## config.mk

```make
export PLATFORM = ihp-sg13g2
export DESIGN_NAME = spiflash_read_arbiter
export DESIGN_NICKNAME = d
export VERILOG_FILES = /design/src/rtl/spiflash_pkg.sv /design/src/rtl/spi_shift_engine.sv /design/src/rtl/spiflash_read_arbiter.sv
export SDC_FILE = /design/constraint.sdc
export NUM_CORES = 1
export LEC_CHECK = 0
export BUFFER_PORTS_ARGS = -buffer_cell sg13g2_buf_4
export CORE_ASPECT_RATIO = 1.1
export CORE_MARGIN = 25
export CORE_UTILIZATION = 25
export CTS_CLUSTER_DIAMETER = 200
export DETAILED_ROUTE_END_ITERATION = 16
export HOLD_SLACK_MARGIN = 0.12
export PLACE_DENSITY = 0.43
export SYNTH_ARGS = -nofsm -noshare
export SYNTH_HDL_FRONTEND = slang
export SYNTH_SLANG_ARGS = --single-unit
```

## constraint.sdc

```tcl
create_clock -name clk -period 4.05 [get_ports clk]
set_clock_uncertainty 0.05 [all_clocks]
set_input_delay 0.81 -clock clk [delete_from_list [all_inputs] [get_ports clk]]
set_output_delay 0.81 -clock clk [all_outputs]
set_load 0.1 [all_outputs]
```

## src/rtl/spiflash_pkg.sv

```systemverilog
// Shared types and constants for the SPI NOR flash read arbiter.
package spiflash_pkg;

  typedef enum logic [2:0] {
    StIdle,
    StGap,
    StCmd,
    StData,
    StDone
  } state_e;

  typedef enum logic {
    PortF = 1'b0,
    PortD = 1'b1
  } port_e;

  localparam logic [7:0] CMD_READ     = 8'h03;
  localparam logic [7:0] CMD_FASTREAD = 8'h0B;

  // Width of the serialised command word: opcode, 24-bit address, one spare byte.
  localparam int unsigned TxW = 40;

  // SCLK half-period in clk cycles.
  function automatic logic [1:0] half_period(input logic fast);
    return fast ? 2'd1 : 2'd2;
  endfunction

endpackage

```

## src/rtl/spi_shift_engine.sv

```systemverilog
// Mode-0 SPI bit engine: shifts a left-aligned word out on MOSI and collects MISO,
// holding SCLK low for H clk then high for H clk per bit.
module spi_shift_engine
  import spiflash_pkg::*;
(
  input  logic           clk,
  input  logic           rst_n,
  input  logic           load_i,
  input  logic [5:0]     nbits_i,
  input  logic [TxW-1:0] tx_i,
  input  logic [1:0]     half_i,
  input  logic           miso_i,
  output logic           sclk_o,
  output logic           mosi_o,
  output logic           bit_end_o,
  output logic [5:0]     bits_left_o,
  output logic [7:0]     rx_o,
  output logic           done_o
);

  logic           busy_q, busy_d;
  logic           sclk_q, sclk_d;
  logic [TxW-1:0] tx_q, tx_d;
  logic [5:0]     left_q, left_d;
  logic [1:0]     half_q, half_d;
  logic [1:0]     hcnt_q, hcnt_d;
  logic [7:0]     rx_q, rx_d;
  logic           phase_end;

  assign phase_end   = busy_q && (hcnt_q == half_q - 2'd1);
  assign bit_end_o   = phase_end && sclk_q;
  assign done_o      = bit_end_o && (left_q == 6'd1);
  assign sclk_o      = sclk_q;
  // Current bit always sits in the MSB; zeros shift in, so MOSI rests low when idle.
  assign mosi_o      = tx_q[TxW-1];
  assign bits_left_o = left_q;
  assign rx_o        = rx_q;

  always_comb begin
    busy_d = busy_q;
    sclk_d = sclk_q;
    tx_d   = tx_q;
    left_d = left_q;
    half_d = half_q;
    hcnt_d = hcnt_q;
    rx_d   = rx_q;
    if (load_i) begin
      busy_d = 1'b1;
      sclk_d = 1'b0;
      tx_d   = tx_i;
      left_d = nbits_i;
      half_d = half_i;
      hcnt_d = 2'd0;
    end else if (busy_q) begin
      hcnt_d = phase_end ? 2'd0 : hcnt_q + 2'd1;
      if (phase_end && !sclk_q) begin
        sclk_d = 1'b1;
        rx_d   = {rx_q[6:0], miso_i};
      end
      if (bit_end_o) begin
        sclk_d = 1'b0;
        tx_d   = {tx_q[TxW-2:0], 1'b0};
        left_d = left_q - 6'd1;
        if (left_q == 6'd1) begin
          busy_d = 1'b0;
        end
      end
    end
  end

  always_ff @(posedge clk) begin
    if (!rst_n) begin
      busy_q <= 1'b0;
      sclk_q <= 1'b0;
      tx_q   <= '0;
      left_q <= '0;
      half_q <= 2'd1;
      hcnt_q <= '0;
      rx_q   <= '0;
    end else begin
      busy_q <= busy_d;
      sclk_q <= sclk_d;
      tx_q   <= tx_d;
      left_q <= left_d;
      half_q <= half_d;
      hcnt_q <= hcnt_d;
      rx_q   <= rx_d;
    end
  end

endmodule

```

## src/rtl/spiflash_read_arbiter.sv

```systemverilog
// Round-robin arbiter sharing one SPI NOR flash between fetch (F) and data (D) byte reads,
// keeping CS low so a read at last address + 1 needs only 8 SCLKs.
// Define SPIFLASH_FASTREAD_EN to use FAST READ (0x0B + 8 dummy clocks) on restarts.
module spiflash_read_arbiter
  import spiflash_pkg::*;
#(
  parameter int unsigned ADDR_W = 12,
  parameter int unsigned CS_GAP = 2
) (
  input  logic              clk,
  input  logic              rst_n,
  input  logic              fast,
  input  logic              f_req,
  input  logic [ADDR_W-1:0] f_addr,
  output logic              f_valid,
  output logic [7:0]        f_data,
  input  logic              d_req,
  input  logic [ADDR_W-1:0] d_addr,
  output logic              d_valid,
  output logic [7:0]        d_data,
  input  logic              flush,
  output logic              spi_sclk,
  output logic              spi_cs_n,
  output logic              spi_mosi,
  input  logic              spi_miso
);

`ifdef SPIFLASH_FASTREAD_EN
  localparam logic [7:0] CmdByte = CMD_FASTREAD;
  localparam logic [5:0] NsBits  = 6'd48;
`else
  localparam logic [7:0] CmdByte = CMD_READ;
  localparam logic [5:0] NsBits  = 6'd40;
`endif
  localparam logic [5:0] SeqBits = 6'd8;
  localparam logic [7:0] GapLast = (CS_GAP > 0) ? 8'(CS_GAP - 1) : 8'd0;
  localparam logic [ADDR_W-1:0] AddrOne = {{(ADDR_W-1){1'b0}}, 1'b1};

  state_e            state_q, state_d;
  port_e             port_q, port_d;
  port_e             rr_last_q, rr_last_d;
  logic [ADDR_W-1:0] addr_q, addr_d;
  logic [ADDR_W-1:0] last_addr_q, last_addr_d;
  logic [1:0]        half_q, half_d;
  logic              stream_open_q, stream_open_d;
  logic              cs_n_q, cs_n_d;
  logic [7:0]        gap_cnt_q, gap_cnt_d;
  logic              f_valid_q, f_valid_d;
  logic              d_valid_q, d_valid_d;
  logic [7:0]        f_data_q, f_data_d;
  logic [7:0]        d_data_q, d_data_d;

  logic              grant_any;
  port_e             grant_port;
  logic [ADDR_W-1:0] grant_addr;
  logic              seq_hit;

  logic              eng_load;
  logic [5:0]        eng_nbits;
  logic [TxW-1:0]    eng_tx;
  logic [1:0]        eng_half;
  logic              eng_bit_end;
  logic [5:0]        eng_left;
  logic [7:0]        eng_rx;
  logic              eng_done;

  always_comb begin
    grant_any = f_req | d_req;
    if (f_req && d_req) begin
      grant_port = (rr_last_q == PortD) ? PortF : PortD;
    end else if (d_req) begin
      grant_port = PortD;
    end else begin
      grant_port = PortF;
    end
    grant_addr = (grant_port == PortD) ? d_addr : f_addr;
    // All-ones never counts as sequential: the flash would continue past it, not wrap.
    seq_hit = stream_open_q && (last_addr_q != '1) && (grant_addr == last_addr_q + AddrOne);
  end

  always_comb begin
    state_d       = state_q;
    port_d        = port_q;
    rr_last_d     = rr_last_q;
    addr_d        = addr_q;
    last_addr_d   = last_addr_q;
    half_d        = half_q;
    stream_open_d = stream_open_q;
    cs_n_d        = cs_n_q;
    gap_cnt_d     = gap_cnt_q;
    f_valid_d     = 1'b0;
    d_valid_d     = 1'b0;
    f_data_d      = f_data_q;
    d_data_d      = d_data_q;
    eng_load      = 1'b0;
    eng_nbits     = SeqBits;
    eng_tx        = '0;
    eng_half      = half_q;

    unique case (state_q)
      StIdle: begin
        if (grant_any) begin
          port_d = grant_port;
          addr_d = grant_addr;
          half_d = half_period(fast);
          if (seq_hit) begin
            state_d  = StData;
            eng_load = 1'b1;
            eng_half = half_period(fast);
          end else begin
            state_d   = StGap;
            cs_n_d    = 1'b1;
            gap_cnt_d = 8'd0;
          end
        end else if (flush) begin
          cs_n_d        = 1'b1;
          stream_open_d = 1'b0;
        end
      end
      StGap: begin
        if (gap_cnt_q == GapLast) begin
          state_d   = StCmd;
          cs_n_d    = 1'b0;
          eng_load  = 1'b1;
          eng_nbits = NsBits;
          eng_tx    = {CmdByte, 24'(addr_q), 8'h00};
        end else begin
          gap_cnt_d = gap_cnt_q + 8'd1;
        end
      end
      StCmd: begin
        // The engine runs straight through; only the final 8 bits are the data byte.
        if (eng_bit_end && (eng_left == SeqBits + 6'd1)) begin
          state_d = StData;
        end
      end
      StData: begin
        if (eng_done) begin
          state_d = StDone;
        end
      end
      StDone: begin
        if (port_q == PortD) begin
          d_valid_d = 1'b1;
          d_data_d  = eng_rx;
        end else begin
          f_valid_d = 1'b1;
          f_data_d  = eng_rx;
        end
        last_addr_d   = addr_q;
        stream_open_d = 1'b1;
        rr_last_d     = port_q;
        state_d       = StIdle;
      end
      default: state_d = StIdle;
    endcase
  end

  always_ff @(posedge clk) begin
    if (!rst_n) begin
      state_q       <= StIdle;
      port_q        <= PortF;
      rr_last_q     <= PortD;
      addr_q        <= '0;
      last_addr_q   <= '0;
      half_q        <= 2'd1;
      stream_open_q <= 1'b0;
      cs_n_q        <= 1'b1;
      gap_cnt_q     <= '0;
      f_valid_q     <= 1'b0;
      d_valid_q     <= 1'b0;
      f_data_q      <= '0;
      d_data_q      <= '0;
    end else begin
      state_q       <= state_d;
      port_q        <= port_d;
      rr_last_q     <= rr_last_d;
      addr_q        <= addr_d;
      last_addr_q   <= last_addr_d;
      half_q        <= half_d;
      stream_open_q <= stream_open_d;
      cs_n_q        <= cs_n_d;
      gap_cnt_q     <= gap_cnt_d;
      f_valid_q     <= f_valid_d;
      d_valid_q     <= d_valid_d;
      f_data_q      <= f_data_d;
      d_data_q      <= d_data_d;
    end
  end

  spi_shift_engine u_engine (
    .clk         (clk),
    .rst_n       (rst_n),
    .load_i      (eng_load),
    .nbits_i     (eng_nbits),
    .tx_i        (eng_tx),
    .half_i      (eng_half),
    .miso_i      (spi_miso),
    .sclk_o      (spi_sclk),
    .mosi_o      (spi_mosi),
    .bit_end_o   (eng_bit_end),
    .bits_left_o (eng_left),
    .rx_o        (eng_rx),
    .done_o      (eng_done)
  );

  assign spi_cs_n = cs_n_q;
  assign f_valid  = f_valid_q;
  assign d_valid  = d_valid_q;
  assign f_data   = f_data_q;
  assign d_data   = d_data_q;

endmodule

```

# After elaboration in Yosys (flattened, before gate mapping)
# Index checks and enable logic that the tools add are counted.
# classes
add_sub_neg,5
multipliers,0
n_div,0
order_cmp,0
n_eq_ne,20
shifts,0
muxes,49
n_bitwise,4
reduce_logical,27
# op_table
cell,n
2-to-1 mux 40 bit,3
2-to-1 mux 34 bit,2
2-to-1 mux 6 bit,5
2-to-1 mux 8 bit,3
2-to-1 mux 1 bit,20
"!= test 2 bit, second input constant",8
case mux 8 bit (2 select lines),1
"adder 12 x 1 -> 12 bit, second input constant",1
equality test 12 bit,1
2-to-1 mux 12 bit,1
2-to-1 mux 2 bit,6
2-to-1 mux 3 bit,4
"!= test 12 bit, second input constant",1
case mux 3 bit (4 select lines),1
AND reduction 2 bit,6
AND reduction 4 bit,3
nonzero test 2 bit,5
"adder 8 x 1 -> 8 bit, second input constant",1
"equality test 8 x 1 -> 1 bit, second input constant",1
logical AND 1 bit,8
"equality test 3 x 2 -> 1 bit, second input constant",2
"equality test 6 x 1 -> 1 bit, second input constant",1
"equality test 6 x 4 -> 1 bit, second input constant",1
"!= test 3 bit, second input constant",2
other kinds (13),18
# word_totals
reg_bits,119
latchBits,0
ram_bits,0
romBits,0
input_bits,31
wordCells,125
n_memories,0

# Longest topological paths before layout
# Gate-level depths: netlist of run 1.
# logic_depth
depth_word,10
ltp_mapped,13
mapped_depth_nobuf,8

# Cells and area by module
# Synthesis of run 1 repeated with hierarchy kept, for this count alone.
# hier_totals
hier_cells,773
area_unflattened_um2,12250.5
# modules_own_cells
mod,n_inst,cells_per_inst,area_each_um2
spiflash_read_arbiter,1,440,6738.4
spi_shift_engine,1,333,5512.1

# Worst setup path after synthesis of run 1
# No wires, ideal clock.
# synth_timing
path_kind,in2reg
startpoint,in f_req
endpoint,reg u_engine.tx_q[10]
setup_time_ns,0.138
t_arrival_ns,2.223
required_ns,3.862
slack_ns,1.639
stages,11
n_path_buf,3
cell_sequence,buf_8 and2_2 nor2_2 buf_8 mux2_1 xor2_1 mux2_1 nor4_2 a221oi_1 buf_4 a221oi_1
# synth_between
elab_chain_len,10
elab_cells_between_ends,13
cone_classes,1 x eq/ne; 6 x mux; 1 x bitwise; 5 x reduce/logical
# synth_lines
item,line,source
start: declaration,spiflash_read_arbiter.sv:13,"input logic f_req,"
logical AND 1 bit,spiflash_read_arbiter.sv:69,if (f_req && d_req) begin
2-to-1 mux 1 bit,spiflash_read_arbiter.sv:69,
2-to-1 mux 12 bit,spiflash_read_arbiter.sv:76,grant_addr = (grant_port == PortD) ? d_addr : f_addr;
equality test 12 bit,spiflash_read_arbiter.sv:78,seq_hit = stream_open_q && (last_addr_q != '1) && (grant_addr == last_addr_q + AddrOne);
logical AND 1 bit,spiflash_read_arbiter.sv:78,
2-to-1 mux 1 bit,spiflash_read_arbiter.sv:106,if (seq_hit) begin
2-to-1 mux 1 bit (*),spiflash_read_arbiter.sv:102,if (grant_any) begin
case mux 1 bit (2 select lines) (*),spiflash_read_arbiter.sv:100,unique case (state_q)
nonzero test 2 bit (no source line),--,
AND reduction 2 bit (no source line),--,
end signal: assignment,spi_shift_engine.sv:83,tx_q <= tx_d;
end: declaration,spi_shift_engine.sv:23,"logic [TxW-1:0] tx_q, tx_d;"
# Every way passes the cells marked *; elsewhere a longest branch is shown, timed or not.
# A chain may end at the register's enable or synchronous reset.

# Final worst setup path of run 1
# layout_timing
startpoint,in d_req
endpoint,"reg u_engine.rx_q[0], in the netlist u_engine.rx_o[0]"
# layout_between
elab_chain_len,10
elab_cells_between_ends,12
cone_classes,1 x eq/ne; 6 x mux; 2 x bitwise; 3 x reduce/logical
# layout_lines
item,line,source
start: declaration,spiflash_read_arbiter.sv:17,"input logic d_req,"
2-to-1 mux 1 bit or logical AND 1 bit (tied branches),"spiflash_read_arbiter.sv:71, spiflash_read_arbiter.sv:69",
2-to-1 mux 1 bit,spiflash_read_arbiter.sv:69,
2-to-1 mux 12 bit,spiflash_read_arbiter.sv:76,
equality test 12 bit,spiflash_read_arbiter.sv:78,
logical AND 1 bit,spiflash_read_arbiter.sv:78,
2-to-1 mux 1 bit,spiflash_read_arbiter.sv:106,
2-to-1 mux 1 bit (*),spiflash_read_arbiter.sv:102,
case mux 1 bit (2 select lines) (*),spiflash_read_arbiter.sv:100,
inverter 1 bit (no source line) (*),--,
AND reduction 3 bit (no source line) (*),--,
end signal: assignment,spi_shift_engine.sv:87,rx_q <= rx_d;
end: declaration,spi_shift_engine.sv:27,"logic [7:0] rx_q, rx_d;"
# Marked as above.

==> impl_results.md, run 1 <==
- Final Non-Filler Cells: 810
- Wl on Metal2: 12110 µm
- Final Slew Violations: 0
- Synth Flop Type: dfrbpq_1
- LEAKAGE: 1906 nW
- Initial antenna violation count: 0
- Max incr delay on CP: 0.49 ns
- Post-synthesis mux area share: 9.052%
- Starting density of the core: 25.40%
- Share of cells above drive strength 1: 9.383%
- Worst setup EP type: register
- Power Density: 224.1 nW/µm²
- Largest family of logic cells by synthesized area: simple AND/OR/NAND/NOR gates
- Startpoint types: input port
- Final nets: 842
- Avg Cell Area, Syn: 17.02 µm²
- Max VDD drop: 0.003239 V
- Initial DRC count: 197
- Fin util: 30.43%
- Most frequent cells in the layout: dfrbpq_1 (111), tiehi (111), a21oi_1 (65)
- Buf/Inv on CP: 3
- Total power: 2.907 mW
- Cells after Synth: 636
- Gpl congestion: 0.4609
- CTS tree: built
- Tightest Hold Check Type: reg -> reg
- Final wirelength: 21640 µm
- Crit path max fanout: 8
- Required time worst endpoint: 4.18 ns
- FF+latch count, synth: 111
- CTS Buf Count: 17
- Total GRT Usage: 4.467%
- Detail Route Antenna Nets: 0
- WS Path Type: in -> reg
- Post-DR vias/cell: 5.638
- Highest routed layer: Metal5
- Status: finished with violations
- Root Buffer Master: buf_8
- Synth cell types: 37
- Critical path's top delay family: simple AND/OR/NAND/NOR gates
- Clock sinks: 111
- I/O Pins: 52
- I/O Buffers: 51
- Compound-Gate Fraction of Synth Area: 12.50%
- Final min period: 2.812 ns
- Final Hold Violating Endpoints: 0
- CP most frequent cell: mux2_1
- RSZ-0062 raised after global routing: false
- Failing checks: max-fanout violations
- DP HPWL: 17070 µm
- Yosys Warn Count: 1
- WL Metal4: 192 µm
- # H-tree levels: 4
- Hold slack final: 0.2432 ns
- Area delta synth->final: 19.80%
- Cell area after synthesis: 10820 µm²
- Grt ovf: 0
- DRC Markers: 0
- Clock slew at reported path FFs: 0.03 ns
- Max Clock Freq: 355.6 MHz
- Slew Limit Headroom: 78.50%
- Clock Latency Late Sink: 0.30 ns
- CP Cell Sequence: buf_4 > inv_1 > nor2_2 > buf_1 > mux2_1 > xnor2_1 > nand4_1 > nor4_2 > a21oi_1 > mux2_1
- Worst-Margin Slew: 0.5390 ns
- Setup violators final: 0
- Part of the Yosys area used for sequential elements: 50.24%
- Placed instance count: 792
- CTS Hold Bufs: 0
- MaxCap Viol Count: 0
- Vias in the first global route: 4924
- Ant. Diodes: 0
- Post-synthesis xor/xnor area fraction: 2.548%
- Die H: 268.2 µm
- Largest net degree at the start of global routing: 17
- Resize count post-CTS: 0
- Crit-path slowest cell: a21oi_1
- Arr. time, crit path: 2.94 ns
- Setup TNS: 0 ns
- First-pass GRT wire length: 33760 µm
- Tap Cells: 0
- Metal3 wire len: 9320 µm
- Die W: 248.4 µm
- Max-fanout violation count: 1
- Wire per inst: 26.72 µm
- Post-CTS Setup Inserts: 0
- DR pass1 iterations: 4
- Vias after detailed routing: 4567
- Die area: 66630 µm²
- Row cnt: 57
- Fin crit share: 69.43%
- Clock Path Buffers: 2
- CORE AREA: 42610 µm²
- Simple-Gate Fraction of Synth Area: 19.63%
==> power breakdown <==
part	switching [mW]	internal [mW]
logic	0.233	0.123
registers	0.0476	1.59
clock network	0.318	0.592
total	0.599	2.31
==> path summary, 6_finish.rpt <==
path,startpoint,endpoint,slack [ns],cells past startpoint
setup reg to reg,rr_last_q$_SDFFE_PN1P_,u_engine.rx_o[0]$_SDFFE_PN0P_,1.56,9
hold reg to reg,half_q[1]$_SDFFE_PN0P_,half_q[1]$_SDFFE_PN0P_,0.24,2
setup / recovery,d_req,u_engine.rx_o[0]$_SDFFE_PN0P_,1.24,10
hold / removal,half_q[1]$_SDFFE_PN0P_,half_q[1]$_SDFFE_PN0P_,0.24,2
==> per-stage QoR <==
stage | cell area (µm²) | setup WS, ns
final | 12970 | 1.238
after global routing | 12970 | 1.039
after global placement | 12210 | 0.9718
after detailed placement | 12210 | 0.9117
after CTS | 12970 | 1.250
after floorplan | 11620 | 1.639
==> per-layer routing <==
metal   vias to the layer above  global-route usage, %
Metal2                     2001                  10.99
Metal5                        -                      0
Metal3                       46                  7.228
Metal4                        2               0.006429
Metal1                     2518                      -
==> Yosys cell counts (all sizes together) (12+ instances only) <==
library cell	count	area share (%)
mux2	54	9.1
o21ai	38	3.2
buf	50	4.4
nand2	51	3.5
nor3	15	1.3
dfrbpq	111	50
nand3	31	2.6
and2	55	4.6
inv	30	1.6
nor2	29	2.0
xnor2	12	1.6
a21oi	66	5.6
a221oi	20	2.7
nand2b	17	1.4
==> tightest hold or removal path, cell delays in order, from the launching register on <==
cell and delay (ns):
dfrbpq_1 0.17, inv_1 0.04, a21oi_1 0.05
==> kinds of logic (layout without fill, tap and decap cells) <==
| logic type | Yosys count | count (layout) |
|---|---|---|
| other | 1 | 111 |
| flip-flops | 111 | 111 |
| multiplexers | 54 | 54 |
| buffers and inverters | 80 | 144 |
| AO/OA/AOI/OAI | 134 | 134 |
| AND/OR/NAND/NOR | 237 | 237 |
| XOR/XNOR | 19 | 19 |
==> area by class of cell <==
cell class | instances | area [µm²]
tie cells | 111 | 805.6
inverters | 30 | 168.7
clock inverters | 1 | 5.443
clock buffers | 17 | 749.3
multi-input cells | 444 | 4734
fillers | 2871 | 29640
flip-flops and latches | 111 | 5438
repair buffers | 96 | 1067
==> registers in the layout, indices dropped and copies added, names as in the netlist, 2 cells and up <==
register              count
half_q                    2
last_addr_q              12
u_engine.bits_left_o      6
d_data                    8
u_engine.half_q           2
addr_q                   12
f_data                    8
u_engine.hcnt_q           2
u_engine.rx_o             8
u_engine.tx_q            32
gap_cnt_q                 8
state_q                   3
Power figures use the tool's default switching activity.
==> run 2, diff against run 1 <==
--- a/config.mk
+++ b/config.mk
@@ -12,7 +12,7 @@
 export CTS_CLUSTER_DIAMETER = 200
 export DETAILED_ROUTE_END_ITERATION = 16
 export HOLD_SLACK_MARGIN = 0.12
-export PLACE_DENSITY = 0.43
+export PLACE_DENSITY = 0.45
 export SYNTH_ARGS = -nofsm -noshare
 export SYNTH_HDL_FRONTEND = slang
 export SYNTH_SLANG_ARGS = --single-unit
==> constraint.sdc (replaced) <==
create_clock -name clk -period 2.3 [get_ports clk]
set_clock_uncertainty 0.05 [all_clocks]
set_input_delay 0.46 -clock clk [delete_from_list [all_inputs] [get_ports clk]]
set_output_delay 0.46 -clock clk [all_outputs]
set_load 0.1 [all_outputs]
==> run 2 against run 1 <==
Effect of this change: the flow still finishes with violations (max-fanout violations); highest routed layer is now Metal4; total power increased by 77%; largest power group unchanged; cell count grew 2.5%; non-clock buffer count grew 20; register-to-register slack got worse by 1.3 ns.
==> impl_results.md, run 2 (synthesis results as in run 1) <==
- Final min period: 2.075 ns
- Clock sinks: 111 (unchanged)
- Area delta synth->final: 21.51%
- Post-CTS Setup Inserts: 0 (unchanged)
- Wl on Metal2: 11900 µm (-1.8%)
- Post-DR vias/cell: 5.555 (-1.5%)
- Max-fanout violation count: 1 (unchanged)
- Resize count post-CTS: 0 (unchanged)
- Starting density of the core: 25.40% (unchanged)
- Fin crit share: 90.21%
- WHS Endpoint: stream_open_q$_SDFFE_PN0P_
- Max reg flops: 32 (unchanged)
- Hold Path Depth: 2 (unchanged)
- Initial DRC count: 228 (+16%)
- Final wirelength: 21180 µm (-2.1%)
- Wire per inst: 25.52 µm (-4.5%)
- MaxCap Viol Count: 0 (unchanged)
- Worst r2r src: last_addr_q[1]$_SDFFE_PN0P_
- I/O Buffers: 51 (unchanged)
- Initial antenna violation count: 0 (unchanged)
- Final Hold Violating Endpoints: 0 (unchanged)
- Placed instance count: 812 (+2.5%)
- RSZ-0062 raised after global routing: false
- Max Clock Freq: 482.0 MHz
- Pre-CTS setup slack: -0.1145 ns (-1.026 ns)
- # H-tree levels: 4 (unchanged)
- Layout fillers: 2853 (-0.63%)
- Total GRT Usage: 4.354% (-0.11 points)
- Largest net degree at the start of global routing: 17 (unchanged)
- RR Endpoint: u_engine.tx_q[12]$_SDFFE_PN0P_
- Worst setup EP type: register
- Row cnt: 57 (unchanged)
- Design area: 13150 µm² (+1.4%)
- Max incr delay on CP: 0.29 ns (-0.20 ns)
- First-pass GRT wire length: 33160 µm (-1.8%)
- WS Path Type: reg -> reg
- LEAKAGE: 1899 nW (-0.38%)
- Final nets: 862 (+2.4%)
- CTS tree: built
- Detail Route Antenna Nets: 0 (unchanged)
- Tightest Hold Check Type: reg -> reg
- Largest reg by FF count: u_engine.tx_q
- DR pass1 iterations: 4 (unchanged)
- Final Non-Filler Cells: 830 (+2.5%)
- Grt ovf: 0 (unchanged)
- Die H: 268.2 µm (unchanged)
- Power Density: 390.4 nW/µm² (+74%)
- Clock Latency Late Sink: 0.31 ns (about the same)
- Metal3 wire len: 8983 µm (-3.6%)
- Gpl congestion: 0.4705 (+2.1%)
- CTS Buf Count: 17 (unchanged)
- Die W: 248.4 µm (unchanged)
- Final Slew Violations: 0 (unchanged)
- Placed cell areas: 12400 µm² (+1.5%)
- Setup violators final: 0 (unchanged)
- Startpoint types: register
- WL Metal4: 295 µm (+54%)
- Die area: 66630 µm² (unchanged)
- Most frequent cells in the layout: dfrbpq_1 (111), tiehi (111), a21oi_1 (65)
- Vias in the first global route: 4859 (-1.3%)
- Total power: 5.134 mW (+77%)
- Clock slew at reported path FFs: 0.03 ns (about the same)
- R2r setup slk: 0.23 ns (-1.33 ns)
- Tap Cells: 0 (unchanged)
- Ant. Diodes: 0 (unchanged)
- Share of cells above drive strength 1: 10.36% (+0.98 points)
- Vias after detailed routing: 4611 (+0.96%)
- DP HPWL: 16990 µm (-0.43%)
- Largest registers: u_engine.tx_q x32, addr_q x12, last_addr_q x12
- Root Buffer Master: buf_8
- CORE AREA: 42610 µm² (unchanged)
- Hold Startpoint: stream_open_q$_SDFFE_PN0P_
- DRC Markers: 0 (unchanged)
- Required time worst endpoint: 2.41 ns (-1.77 ns)
- I/O Pins: 52 (unchanged)
- Worst-Margin Slew: 0.3562 ns (-0.1828 ns)
- Slew Limit Headroom: 85.79% (+7.3 points)
- CTS Hold Bufs: 0 (unchanged)
- Failing checks: max-fanout violations
- Crit path max fanout: 8 (unchanged)
- Arr. time, crit path: 2.19 ns (-0.75 ns)
- Clock Path Buffers: 2 (unchanged)
- Status: finished with violations
- CP Cell Sequence: and4_1 > and4_1 > inv_4 > or4_1 > and4_2 > nor4_2 > a221oi_1 > buf_4 > a221oi_1
- Final WS setup: 0.2253 ns (-1.013 ns)
- Max VDD drop: 0.004662 V (+44%)
- Reg2reg path depth: 9 (unchanged)
- Crit-path slowest cell: nor4_2
[run 2: changes by cell type in the layout (fill, tap and decap cells not counted)]
| cell | delta |
|---|---|
| buf_4 | +4 |
| buf_1 | +10 |
| buf_2 | +6 |
[run 2: critical path: cells and delay by family (launching register included)]
| family | cells | cell delay, ns |
|---|---|---|
| AO/OA/AOI/OAI | 2 | 0.37 |
| buffers and inverters | 2 | 0.19 |
| flip-flops | 1 | 0.24 |
| AND/OR/NAND/NOR | 5 | 1.09 |
[run 2: worst max-delay path by stage]
stage                                                 to  slack [ns]                   startpoint
after floorplan           u_engine.tx_q[10]$_SDFFE_PN0P_        0.24                        f_req
after global placement    u_engine.tx_q[27]$_SDFFE_PN0P_       -0.06                        f_req
after detailed placement  u_engine.tx_q[16]$_SDFFE_PN0P_       -0.11                        d_req
after CTS                 u_engine.tx_q[16]$_SDFFE_PN0P_        0.17       rr_last_q$_SDFFE_PN1P_
after global routing      u_engine.tx_q[11]$_SDFFE_PN0P_        0.05       rr_last_q$_SDFFE_PN1P_
final                     u_engine.tx_q[12]$_SDFFE_PN0P_        0.23  last_addr_q[1]$_SDFFE_PN0P_
[run 2: area by class of cell]
type	count	area (µm²)	area share (%)
flip-flops and latches	111	5438	41.34
clock inverters	1	5.443	0.04138
inverters	30	168.7	1.283
repair buffers	116	1252	9.519
multi-input cells	444	4734	35.99
tie cells	111	805.6	6.125
clock buffers	17	749.3	5.697
[run 2: power breakdown]
group / switching (mW) / total [mW] / internal (mW)
Combinational: 0.410 / 0.649 / 0.239
Sequential: 0.0824 / 2.88 / 2.80
Clock: 0.557 / 1.60 / 1.04
Total: 1.05 / 5.13 / 4.08
[run 2: metal layers]
layer	vias up	global-route usage, %	part of all wire (%)
Metal5	-	0	0
Metal4	0	0.01286	1.4
Metal3	46	6.772	42
Metal2	2008	11.05	56
Metal1	2557	-	-
[run 2: through the flow]
step           utilization (%)  TNS (ns)  hold slack, ns
6_report                 30.87         0          0.2455
5_1_grt                  30.87         0          0.2621
4_1_cts                  30.87         0          0.2500
3_5_place_dp             29.10    -2.670          0.2417
3_3_place_gp             29.10    -1.459          0.2406
2_1_floorplan                -         0          0.2200
==> run 3, diff against run 2 <==
--- a/config.mk
+++ b/config.mk
@@ -5,14 +5,15 @@
 export SDC_FILE = /design/constraint.sdc
 export NUM_CORES = 1
 export LEC_CHECK = 0
-export BUFFER_PORTS_ARGS = -buffer_cell sg13g2_buf_4
+export CAP_MARGIN = 10
 export CORE_ASPECT_RATIO = 1.1
 export CORE_MARGIN = 25
 export CORE_UTILIZATION = 25
 export CTS_CLUSTER_DIAMETER = 200
 export DETAILED_ROUTE_END_ITERATION = 16
+export DONT_BUFFER_PORTS = 1
 export HOLD_SLACK_MARGIN = 0.12
-export PLACE_DENSITY = 0.45
+export PLACE_DENSITY = 0.43
 export SYNTH_ARGS = -nofsm -noshare
 export SYNTH_HDL_FRONTEND = slang
 export SYNTH_SLANG_ARGS = --single-unit
==> run 3 against run 2 <==
Effect of this change: the flow still finishes with violations (max-fanout violations); count of clock-buffer cells in the layout unchanged; cell count is 8.0% lower; non-clock buffer count shrank 66; critical path depth grew 1; core utilization fell by 2.0 points; worst hold slack got worse by 0.055 ns; combinational power is 8.8% lower; routed wire length rose by 1.2%; total power fell by 0.70%; register-to-register slack worse by 0.02 ns; final area is 6.6% lower; highest routed layer unchanged.
==> impl_results.md, run 3 (synthesis results as in run 1) <==
- Detail Route Antenna Nets: 0 (unchanged)
- Reg2reg path depth: 10 (+1)
- Final wirelength: 21430 µm (+1.2%)
- Required time worst endpoint: 2.44 ns (+0.03 ns)
- Post-CTS Setup Inserts: 0 (unchanged)
- CTS Hold Bufs: 0 (unchanged)
- LEAKAGE: 1935 nW (+1.9%)
- Max Clock Freq: 477.5 MHz (-0.93%)
- Worst-Margin Slew: 0.4945 ns (+0.1383 ns)
- Hold slack final: 0.1900 ns (-0.05549 ns)
- Crit path max fanout: 7 (-1)
- Final nets: 796 (-7.7%)
- MaxCap Viol Count: 0 (unchanged)
- Vias after detailed routing: 4442 (-3.7%)
- Post-DR vias/cell: 5.814 (+4.7%)
- DP HPWL: 16400 µm (-3.5%)
- Fin crit share: 91.06% (+0.85 points)
- Total GRT Usage: 4.407% (+0.053 points)
- Max VDD drop: 0.01610 V (+250%)
- Largest net degree at the start of global routing: 41 (+24)
- Cell Int Power: 4.045 mW (-0.94%)
- CP most frequent cell: and4_1
- Layout fillers: 2893 (+1.4%)
- Part of the power in registers: 56.6% (+0.4 points)
- Hold Path Depth: 1 (-1)
- Max-fanout violation count: 1 (unchanged)
- Initial antenna violation count: 0 (unchanged)
- CTS Buf Count: 17 (unchanged)
- Arr. time, crit path: 2.23 ns (+0.04 ns)
- Die W: 248.4 µm (unchanged)
- I/O Buffers: 0 (-100%)
- Largest reg by FF count: u_engine.tx_q
- Switching share of power: 20.62% (+0.19 points)
- Pre-CTS setup slack: 0.04270 ns (+0.1572 ns)
- Final WS setup: 0.2057 ns (-0.01956 ns)
- Power Density: 415.0 nW/µm² (+6.3%)
- Failing checks: max-fanout violations
- CP Cell Sequence: and4_1 > and4_2 > and4_1 > xor2_1 > o21ai_1 > and3_2 > a221oi_1 > buf_2 > buf_1 > and2_1
- Tap Cells: 0 (unchanged)
- DR pass1 iterations: 4 (unchanged)
- Gpl congestion: 0.4644 (-1.3%)
- Clk network pwr share: 31.8% (+0.6 points)
- Vias in the first global route: 4774 (-1.7%)
- RR Endpoint: u_engine.bits_left_o[4]$_SDFFE_PN0P_
- Area delta synth->final: 13.49%
- Clock Latency Late Sink: 0.30 ns (about the same)
- Largest registers: u_engine.tx_q x32, addr_q x12, last_addr_q x12
- Max incr delay on CP: 0.26 ns (-0.03 ns)
- Row cnt: 57 (unchanged)
- Die area: 66630 µm² (unchanged)
- Final min period: 2.094 ns (+0.01956 ns)
- Clock sinks: 111 (unchanged)
- Setup TNS: 0 ns (unchanged)
- Clock Path Buffers: 2 (unchanged)
- Die H: 268.2 µm (unchanged)
- Most frequent cells in the layout: dfrbpq_1 (111), tiehi (111), a21oi_1 (65)
- Crit-path slowest cell: and4_2
- Grt ovf: 0 (unchanged)
- Final Slew Violations: 0 (unchanged)
- Starting density of the core: 25.40% (unchanged)
- Tightest Hold Check Type: in -> reg
- Setup violators final: 0 (unchanged)
- WS Path Type: reg -> reg
- WHS Endpoint: u_engine.half_q[0]$_SDFFE_PN1P_
- First-pass GRT wire length: 33270 µm (+0.33%)
- CORE AREA: 42610 µm² (unchanged)
- DRC Markers: 0 (unchanged)
- Initial DRC count: 199 (-13%)
- Sw Pwr: 1.051 mW (+0.23%)
- # H-tree levels: 4 (unchanged)
- Comb power frac: 11.6% (-1.0 points)
- Final Hold Violating Endpoints: 0 (unchanged)
- Hold Startpoint: rst_n
- Startpoint types: register
- Wire per inst: 28.05 µm (+10%)
- R2r setup slk: 0.21 ns (-0.02 ns)
- Status: finished with violations
- I/O Pins: 52 (unchanged)
- RSZ-0062 raised after global routing: false
- Clock slew at reported path FFs: 0.03 ns (about the same)
- Worst r2r src: last_addr_q[0]$_SDFFE_PN0P_
- Ant. Diodes: 0 (unchanged)
- CTS tree: built
- Resize count post-CTS: 0 (unchanged)
- Max reg flops: 32 (unchanged)
- Worst setup EP type: register
- Root Buffer Master: buf_8
- Fin util: 28.83% (-2.0 points)
- Share of cells above drive strength 1: 4.581% (-5.8 points)
- Slew Limit Headroom: 80.28% (-5.5 points)
run 3: cell count changes in the layout (fill, tap and decap cells not counted):
cell and delta:
buf_4 -54, and3_1 -1, and4_2 +1, buf_1 -13, buf_2 +1, and3_2 +1, and4_1 -1
run 3: worst max-delay path, delay by kind of cell, from the launching register on:
family                 cells  cell delay, ns
AO/OA/AOI/OAI              2            0.28
buffers and inverters      2            0.30
AND/OR/NAND/NOR            5            0.97
XOR/XNOR                   1            0.12
flip-flops                 1            0.25
run 3: power by group through the flow:
stage / Clock, mW / Sequential [mW] / Combinational, mW
floorplan: 0 / 2.87 / 0.462
global placement: 0 / 2.92 / 0.605
detailed placement: 0 / 2.92 / 0.593
CTS: 1.68 / 2.89 / 0.595
global route: 1.74 / 2.90 / 0.673
finish: 1.62 / 2.89 / 0.592
run 3: layer usage:
layer   global-route usage (%)  up-vias  part of all wire [%]  routed length, µm
Metal1                       -     2420                     -                  -
Metal2                   11.06     1992                    56              12080
Metal3                   6.967       30                    43               9140
Metal4                       0        0                  0.97                208
Metal5                       0        -                     0                  0
run 3: worst max-delay path by stage:
stage | startpoint | endpoint | slack, ns | cells past startpoint
after CTS | last_addr_q[0]$_SDFFE_PN0P_ | u_engine.bits_left_o[4]$_SDFFE_PN0P_ | 0.09 | 10
after global placement | d_req | u_engine.sclk_o$_SDFFE_PP0P_ | 0.11 | 10
after floorplan | f_req | u_engine.tx_q[10]$_SDFFE_PN0P_ | 0.24 | 11
final | last_addr_q[0]$_SDFFE_PN0P_ | u_engine.bits_left_o[4]$_SDFFE_PN0P_ | 0.21 | 10
after detailed placement | d_req | u_engine.tx_q[15]$_SDFFE_PN0P_ | 0.04 | 9
after global routing | last_addr_q[0]$_SDFFE_PN0P_ | u_engine.tx_q[18]$_SDFFE_PN0P_ | 0.02 | 9
run 3: metrics by stage:
| stage | cells | instance area, µm² | total power [mW] |
|---|---|---|---|
| 6_report | 764 | 12290 | 5.098 |
| 5_1_grt | 764 | 12290 | 5.316 |
| 3_3_place_gp | 746 | 11530 | 3.523 |
| 4_1_cts | 764 | 12280 | 5.164 |
| 3_5_place_dp | 746 | 11530 | 3.510 |
| 2_1_floorplan | 746 | 11620 | 3.334 |
run 3: layout make-up:
class / instances / area, µm² / share of cell area [%]
clock inverter: 1 / 5.443 / 0.04431
multi-input combinational: 444 / 4736 / 38.55
tie: 111 / 805.6 / 6.557
timing repair buffer: 50 / 382.8 / 3.116
inverter: 30 / 168.7 / 1.374
sequential: 111 / 5438 / 44.26
clock buffer: 17 / 749.3 / 6.100
